===== config.mk =====
export PLATFORM = asap7
export DESIGN_NAME = sparse_pos_packer
export DESIGN_NICKNAME = d
export VERILOG_FILES = /design/src/rtl/sparse_pos_packer.sv
export SDC_FILE = /design/constraint.sdc
export NUM_CORES = 1
export LEC_CHECK = 0
export BUFFER_PORTS_ARGS = -buffer_cell BUFx2_ASAP7_75t_R
export CORE_MARGIN = 0.75
export CORE_UTILIZATION = 45
export CORNER = TC
export DETAILED_ROUTE_END_ITERATION = 12
export PLACE_DENSITY = 0.74
export SYNTH_ARGS = -nofsm -noshare
export SYNTH_HDL_FRONTEND = slang
export SYNTH_SLANG_ARGS = --single-unit

===== constraint.sdc =====
# times in ps, capacitances in fF
create_clock -name clk -period 290 [get_ports clk]
set_clock_uncertainty 5 [all_clocks]
set_input_delay 14.5 -clock clk [delete_from_list [all_inputs] [get_ports clk]]
set_output_delay 14.5 -clock clk [all_outputs]
set_load 2 [all_outputs]

===== src/rtl/sparse_pos_packer.sv =====
// Streams a ternary sparse polynomial and packs +1 / -1 positions into the multiplier's pos RAM.
// Optional SPARSE_POS_CODE_CHECK_EN: reserved code 10 sets err (otherwise it is a silent zero).
module sparse_pos_packer #(
    parameter  int N         = 1024,
    parameter  int H         = 384,
    parameter  int CORE_NUM  = 2,
    localparam int POS_WIDTH = $clog2(N),
    localparam int AW        = $clog2(H / CORE_NUM)
) (
    input  logic                          clk,
    input  logic                          rst,
    input  logic                          start,
    input  logic                          coeff_valid,
    input  logic [1:0]                    coeff_in,
    output logic                          coeff_ready,
    output logic                          ram_pos_wr_en,
    output logic [AW-1:0]                 ram_pos_wr_addr,
    output logic [POS_WIDTH*CORE_NUM-1:0] ram_pos_data_in,
    output logic                          done,
    output logic                          err
);
    localparam int WPH = H / (2 * CORE_NUM);
    localparam int SW  = (CORE_NUM > 1) ? $clog2(CORE_NUM) : 1;
    localparam logic [AW-1:0]        WORD_END  = AW'(WPH);
    localparam logic [SW-1:0]        LAST_SLOT = SW'(CORE_NUM - 1);
    localparam logic [POS_WIDTH-1:0] LAST_IDX  = POS_WIDTH'(N - 1);

    typedef enum logic [1:0] {S_IDLE, S_LOAD, S_FLUSH, S_DONE} state_t;
    typedef logic [CORE_NUM-1:0][POS_WIDTH-1:0] word_t;

    state_t               r_state, w_next;
    logic [POS_WIDTH-1:0] r_idx;
    logic [SW-1:0]        r_slot [2];
    logic [AW-1:0]        r_word [2];
    word_t                r_sr   [2];
    word_t                w_full_word [2];
    logic [1:0]           w_push, w_ovf, w_part;
    logic                 w_xfer, w_end_bad;
    logic                 r_wr_en, r_err;
    logic [AW-1:0]        r_wr_addr;
    word_t                r_wr_data;

    // Packer 0 (+1) owns the lower half of the RAM, packer 1 (-1) the upper half.
    function automatic logic [AW-1:0] word_addr(input int k, input logic [AW-1:0] w);
        return (k == 0) ? w : w + WORD_END;
    endfunction

    assign coeff_ready = (r_state == S_LOAD);
    assign w_xfer      = coeff_valid && coeff_ready;
    assign w_push[0]   = w_xfer && (coeff_in == 2'b01);
    assign w_push[1]   = w_xfer && (coeff_in == 2'b11);
    assign w_end_bad   = (r_word[0] != WORD_END) || (r_word[1] != WORD_END);

    always_comb begin
        for (int k = 0; k < 2; k++) begin
            w_ovf[k]       = w_push[k] && (r_word[k] == WORD_END);
            w_part[k]      = (r_slot[k] != '0);
            w_full_word[k] = r_sr[k];
            w_full_word[k][CORE_NUM-1] = r_idx;
        end
    end

    always_comb begin
        w_next = r_state;
        case (r_state)
            S_IDLE:  if (start) w_next = S_LOAD;
            S_LOAD:  if (w_xfer && (r_idx == LAST_IDX)) w_next = S_FLUSH;
            // Stay until both partial words have drained so done trails the last write.
            S_FLUSH: if (w_part == 2'b00) w_next = S_DONE;
            S_DONE:  w_next = S_IDLE;
            default: w_next = S_IDLE;
        endcase
    end

    always_ff @(posedge clk or posedge rst) begin
        if (rst) r_state <= S_IDLE;
        else     r_state <= w_next;
    end

    always_ff @(posedge clk or posedge rst) begin
        if (rst) begin
            r_idx     <= '0;
            r_wr_en   <= 1'b0;
            r_wr_addr <= '0;
            r_wr_data <= '0;
            r_err     <= 1'b0;
            for (int k = 0; k < 2; k++) begin
                r_slot[k] <= '0;
                r_word[k] <= '0;
                r_sr[k]   <= '0;
            end
        end else begin
            r_wr_en <= 1'b0;
            if ((r_state == S_IDLE) && start) begin
                r_idx <= '0;
                r_err <= 1'b0;
                for (int k = 0; k < 2; k++) begin
                    r_slot[k] <= '0;
                    r_word[k] <= '0;
                    r_sr[k]   <= '0;
                end
            end
            if (w_xfer) r_idx <= r_idx + 1'b1;
            for (int k = 0; k < 2; k++) begin
                if (w_ovf[k]) begin
                    r_err <= 1'b1;
                end else if (w_push[k]) begin
                    if (r_slot[k] == LAST_SLOT) begin
                        r_wr_en   <= 1'b1;
                        r_wr_addr <= word_addr(k, r_word[k]);
                        r_wr_data <= w_full_word[k];
                        r_word[k] <= r_word[k] + 1'b1;
                        r_slot[k] <= '0;
                        r_sr[k]   <= '0;
                    end else begin
                        r_sr[k][r_slot[k]] <= r_idx;
                        r_slot[k]          <= r_slot[k] + 1'b1;
                    end
                end
            end
`ifdef SPARSE_POS_CODE_CHECK_EN
            if (w_xfer && (coeff_in == 2'b10)) r_err <= 1'b1;
`endif
            if (r_state == S_FLUSH) begin
                if (w_end_bad) r_err <= 1'b1;
                // Slot registers are cleared on every write, so unused slots go out as zero.
                if (w_part[0]) begin
                    r_wr_en   <= 1'b1;
                    r_wr_addr <= word_addr(0, r_word[0]);
                    r_wr_data <= r_sr[0];
                    r_slot[0] <= '0;
                    r_sr[0]   <= '0;
                end else if (w_part[1]) begin
                    r_wr_en   <= 1'b1;
                    r_wr_addr <= word_addr(1, r_word[1]);
                    r_wr_data <= r_sr[1];
                    r_slot[1] <= '0;
                    r_sr[1]   <= '0;
                end
            end
        end
    end

    assign ram_pos_wr_en   = r_wr_en;
    assign ram_pos_wr_addr = r_wr_addr;
    assign ram_pos_data_in = r_wr_data;
    assign done            = (r_state == S_DONE);
    assign err             = r_err;
endmodule

==> out/qor.txt, run 1 <==
most frequent cells in the layout - 100 x DFFASRHQNx1, 100 x TIEHIx1, 85 x INVx1, 52 x BUFx3, 45 x AO21x1
nature of the critical path startpoint - flop
unrepaired setup endpoints after global routing - true
critical path arrival - 351 ps
count of endpoints failing hold in the final timing report - 0
RR Endpoint - ram_pos_data_in[1]
Post-Syn Area - 78.9 um2
count of pins on the block boundary - 38
standard-cell row count - 48
final worst path period need - 291 ps
endpoint type of the worst setup path - flop
launch instance of the worst register-to-register path - r_state[1]
maximum clock frequency - 3.43 GHz
starting DRC count in detailed routing - 196
required arrival time at the worst endpoint - 349 ps
Die Span Y - 14.7 um
predominant post-synthesis flop cell - DFFASRHQNx1
pre-CTS setup slack - -4.29 ps
leakage power figure - 70.1 nW
setup slack of the critical path after layout - -1.46 ps
total DRC errors in the routed layout - 0
violations in the final reports - setup timing
vias per cell - 7.14
TritonCTS clock tree - done
Worst-path clk slew - 32 ps
post-detail-place hpwl - 1.15 mm
hold_sp - coeff_valid
number of global-route vias before repair - 5183
total die area - 217 um2
Wirelength per Cell - 1.96 um
root buffer selected by CTS - BUFx4
end of the worst hold path - err
count of TritonRoute iterations in the first routing pass - 4
global-route usage over all layers - 9.30%
post-layout net count - 718
register bit total from synthesis - 100
number of max-slew violations in the final report - 0
count of mapped cells out of synthesis - 537
worst hold path cell count - 4
worst reg-to-reg setup slack - -1 ps
Finished Layout Cells - 813
deepest clock path buffer count - 2
count of input and output buffers - 37
layout cell share with drive strength beyond 1 - 30.8%
number of distinct standard cells referenced by the synthesized netlist - 34
maximum number of pins on one net before global-route repair - 101
wire length after detailed routing - 1.59 mm
register area share after synthesis - 48.1%
final antenna-violating net count - 0
Num CTS Buffers - 9
Rel. slew slack - 43.4%
routed vias - 5802
Setup Crit Path Kind - reg -> reg
Area Overhead vs Synth - 20.1%
initial core utilization - 46.0%
global-route wire length before repair - 2.54 mm
Die X - 14.7 um
number of warnings reported in the yosys synthesis log - 1
Antenna Diode Count - 0
clock latency reported for the late side of the worst-skew pair - 69 ps
largest driver fanout on the critical path - 19
area of the core region - 171 um2
smallest hold slack - 8.36 ps
Final Wtd Congestion - 0.563
number of H-tree levels - 3
slew at the pin with the worst max-slew slack - 181 ps
number of max-cap violations - 0
remaining global-route overflow - 0
path type of the worst min-delay path - in -> reg
Post-synth ARST share - 100%
worst reg2reg path depth - 6
Synth Area per Inst - 0.147 um2
placed insts - 786
final critical-path share of the clock period - 101%
Setup violations, final - 5
total power divided by cell area - 13300 nW/um2
number of sinks driven by the clock tree - 100
worst ir drop on vdd - 3.96 mV
status - complete, but fails checks
-- state kept, by name, indices dropped and copies added (netlist names) --
register / cells
r_sr: 40
r_idx: 10
ram_pos_wr_en: 1
r_state: 2
ram_pos_wr_addr: 8
err: 1
ram_pos_data_in: 20
r_slot: 2
r_word: 16
-- timing repair --
action,CTS,global route
cloned,1,1
hold endpoints to repair,102,5
endpoints found under the setup margin,20,48
setup buffers,2,2
hold buffers,4,1
resized for setup,4,3
pin swaps,4,9
-- where the power goes --
group / switching [mW] / internal, mW
Sequential: 0.0591 / 0.435
Clock: 0.151 / 0.0711
Combinational: 0.274 / 0.270
Total: 0.484 / 0.776
-- Yosys cell counts (9+ instances only) --
master       count  area, um2
AND2x2          27       2.36
AND3x1          15       1.31
AND4x1          22       2.25
AO21x1          45       3.94
AO222x2         17       2.97
AO31x2          10       2.33
BUFx2           28       2.04
BUFx3           12       1.05
DFFASRHQNx1    100       37.9
INVx1           86       3.76
NAND2x1         14       1.22
NOR2x1          32       2.80
OA211x2         10       1.17
OAI21x1         14       1.63
OAI22x1         24       3.50
OR2x2            9      0.787
OR3x1           24       2.10
OR4x1           10       1.02
-- cells by family after synthesis --
| logic type | count (synthesis) | share of synthesized area, % |
|---|---|---|
| AND/OR/NAND/NOR | 166 | 19.7 |
| AO/OA/AOI/OAI | 135 | 21.8 |
| buffers and inverters | 129 | 9.15 |
| flip-flops | 100 | 48.1 |
| XOR/XNOR | 6 | 1.22 |
| other | 1 | 0.0554 |
-- worst max-delay path, stage by stage (launching register included) --
cell and delay, ps:
DFFASRHQNx1 77, INVx5 13, OR4x1 52, OR3x1 41, BUFx6f 28, AO21x1 25, AO222x2 42
-- area by class of cell --
| class | count | area, um2 |
|---|---|---|
| fillers | 877 | 76.7 |
| flip-flops and latches | 100 | 37.9 |
| multi-input cells | 308 | 34.2 |
| repair buffers | 106 | 9.33 |
| tie cells | 100 | 4.37 |
| inverters | 87 | 3.89 |
| well taps | 96 | 2.80 |
| clock inverters | 7 | 1.31 |
| clock buffers | 9 | 0.919 |
-- per-layer routing --
layer | GRT usage (%) | wire length [um] | vias up
M7 | 0 | 0 | -
M5 | 2.45 | 37 | 0
M1 | - | - | 2103
M6 | 0 | 0 | 0
M4 | 2.62 | 184 | 45
M2 | 22.1 | 590 | 3243
M3 | 18.4 | 781 | 411
-- how the worst max path moves through the flow --
stage                from                  to  depth (start not counted)
3_5_place_dp   r_word[14]  ram_pos_data_in[1]                          6
3_3_place_gp   r_word[14]  ram_pos_data_in[1]                          6
2_1_floorplan    r_idx[3]          r_state[0]                          5
6_report       r_state[1]  ram_pos_data_in[1]                          6
4_1_cts        r_state[0]           r_word[5]                          5
5_1_grt         r_word[1]            r_sr[17]                          7
-- metrics by stage --
| stage | utilization (%) | TNS [ps] | total power [mW] | area [um2] |
|---|---|---|---|---|
| after floorplan | - | -89.7 | 0.916 | 83.6 |
| after global placement | 53.2 | -13.1 | 1.03 | 91.2 |
| after detailed placement | 53.2 | -35.4 | 1.04 | 91.2 |
| after CTS | 54.9 | 0 | 1.26 | 94.1 |
| after global routing | 55.2 | -141 | 1.31 | 94.7 |
| final | 55.2 | -3.34 | 1.26 | 94.7 |
Power figures use the tool's default switching activity.
==> inputs of run 2 (changes only) <==
--- a/config.mk
+++ b/config.mk
@@ -6,11 +6,13 @@
 export NUM_CORES = 1
 export LEC_CHECK = 0
 export BUFFER_PORTS_ARGS = -buffer_cell BUFx2_ASAP7_75t_R
+export CELL_PAD_IN_SITES_DETAIL_PLACEMENT = 1
+export CELL_PAD_IN_SITES_GLOBAL_PLACEMENT = 2
 export CORE_MARGIN = 0.75
-export CORE_UTILIZATION = 45
+export CORE_UTILIZATION = 38
 export CORNER = TC
 export DETAILED_ROUTE_END_ITERATION = 12
-export PLACE_DENSITY = 0.74
+export PLACE_DENSITY = 0.86
 export SYNTH_ARGS = -nofsm -noshare
 export SYNTH_HDL_FRONTEND = slang
 export SYNTH_SLANG_ARGS = --single-unit
==> run 2 against run 1 <==
Effect of this change:
- the run still ends with setup timing unresolved
- count of clock-buffer cells in the layout grew 3
- cell count grew 1.4%
- via count shrank 0.36%
- non-clock buffer count grew 2
- hold slack lost 3.2 ps
- power grew 0.54%
- wire length grew 15%
- global-route usage shrank 0.18 points
- first-iteration DRC count shrank 19%
- clock power grew 2%
- combinational power is essentially flat
- register-to-register slack is essentially flat
- critical path type unchanged
==> out/qor.txt, run 2 (synthesized netlist as in run 1, its figures left out) <==
status - complete, but fails checks
violations in the final reports - setup timing
FILL cells - 1315
number of max-cap violations - 0
Finished Layout Cells - 824
leakage power figure - 70.9 nW
worst reg-to-reg setup slack - -1 ps
number of global-route vias before repair - 5510
deepest clock path buffer count - 2
placed insts - 798
count of TritonRoute iterations in the first routing pass - 3
most frequent cells in the layout - 100 x DFFASRHQNx1, 100 x TIEHIx1, 85 x INVx1, 54 x BUFx3, 45 x AO21x1
global-route usage over all layers - 9.12%
Die X - 15.9 um
TritonCTS clock tree - done
launch instance of the worst register-to-register path - r_state[1]
critical path arrival - 348 ps
Rel. slew slack - 63.4%
Largest register FFs - 40
Setup Crit Path Kind - reg -> reg
final antenna-violating net count - 0
total DRC errors in the routed layout - 0
Worst-path clk slew - 28 ps
vias per cell - 7.02
total power divided by cell area - 13400 nW/um2
final worst path period need - 291 ps
root buffer selected by CTS - BUFx4
routed vias - 5781
Wirelength per Cell - 2.23 um
maximum clock frequency - 3.43 GHz
Die Span Y - 15.9 um
required arrival time at the worst endpoint - 347 ps
nature of the critical path startpoint - flop
worst ir drop on vdd - 3.72 mV
hold_sp - coeff_in[1]
unrepaired setup endpoints after global routing - true
Final Wtd Congestion - 0.577
standard-cell row count - 53
Antenna Diode Count - 0
final critical-path share of the clock period - 100%
global-route wire length before repair - 2.87 mm
Setup violations, final - 3
layout cell share with drive strength beyond 1 - 30.9%
clock latency reported for the late side of the worst-skew pair - 69 ps
number of max-slew violations in the final report - 0
slew at the pin with the worst max-slew slack - 117 ps
area of the core region - 206 um2
total die area - 253 um2
remaining global-route overflow - 0
Num CTS Buffers - 9
setup slack of the critical path after layout - -1.20 ps
post-layout net count - 720
largest driver fanout on the critical path - 25
path type of the worst min-delay path - in -> reg
starting DRC count in detailed routing - 159
smallest hold slack - 5.11 ps
Area Overhead vs Synth - 20.1%
worst hold path cell count - 4
count of pins on the block boundary - 38
end of the worst hold path - r_slot[1]
share of the core filled with cells in the final layout - 46.1%
initial core utilization - 38.4%
number of H-tree levels - 3
worst reg2reg path depth - 6
RR Endpoint - ram_pos_wr_addr[2]
count of input and output buffers - 37
wire length after detailed routing - 1.83 mm
maximum number of pins on one net before global-route repair - 48
endpoint type of the worst setup path - flop
count of endpoints failing hold in the final timing report - 0
number of sinks driven by the clock tree - 100
post-detail-place hpwl - 1.33 mm
largest register by flop count - r_sr
-- run 2: cell count changes in the layout (fill, tap and decap cells not counted), sizes merged --
cell     change
BUF          +5
CKINVDC      -3
INV          -1
-- run 2: where the power goes --
part           internal, mW  switching (mW)  total (mW)  leakage, nW
Combinational         0.267           0.279       0.546         53.4
Sequential            0.435          0.0602       0.495         15.5
Clock                0.0902           0.137       0.227         1.97
-- run 2: critical path, cell delays in order (launching register included) --
cell and delay, ps:
DFFASRHQNx1 76, INVx5 12, OR4x1 53, OR3x1 39
BUFx10 32, AO21x1 25, AO222x2 41
-- run 2: how the worst max path moves through the flow --
stage / from / end / cells after the start
6_report: r_state[1] / ram_pos_wr_addr[2] / 6
5_1_grt: r_state[1] / ram_pos_wr_addr[2] / 6
3_3_place_gp: r_word[14] / ram_pos_data_in[0] / 6
2_1_floorplan: r_idx[3] / r_state[0] / 5
4_1_cts: r_word[14] / ram_pos_data_in[10] / 6
3_5_place_dp: r_word[14] / ram_pos_data_in[1] / 6
-- run 2: final cells by class --
cell class | count | area (um2) | share of cell area [%]
clock buffers | 12 | 1.37 | 1.45
clock inverters | 3 | 0.248 | 0.262
inverters | 87 | 3.89 | 4.11
multi-input cells | 308 | 34.2 | 36.1
flip-flops and latches | 100 | 37.9 | 40.0
well taps | 106 | 3.09 | 3.26
tie cells | 100 | 4.37 | 4.62
repair buffers | 108 | 9.61 | 10.1
-- run 2: stage by stage --
| stage | TNS (ps) | setup WS, ps | power (mW) | area [um2] |
|---|---|---|---|---|
| floorplan | -89.7 | -9.72 | 0.916 | 83.6 |
| global placement | -8.15 | -1.15 | 1.04 | 91.7 |
| detailed placement | -105 | -8.24 | 1.04 | 91.7 |
| CTS | 0 | 0.531 | 1.27 | 94.1 |
| global route | -111 | -7.69 | 1.32 | 94.7 |
| finish | -1.58 | -1.20 | 1.27 | 94.7 |
-- run 2: metal layers --
layer	up-vias	routed length [um]	GRT usage (%)
M7	-	0	0
M6	0	0	0
M5	0	25	1.92
M4	30	153	2.00
M3	286	924	19.0
M2	3359	730	21.4
M1	2106	-	-
-- run 2: what timing repair did --
| action | in CTS | in global routing |
|---|---|---|
| cloned | 1 | 0 |
| setup endpoints to repair | 29 | 51 |
| hold endpoints to repair | 27 | 0 |
| pin swaps | 4 | 12 |
| setup buffers | 3 | 3 |
| hold buffers | 4 | 0 |
| gates resized for setup | 5 | 6 |
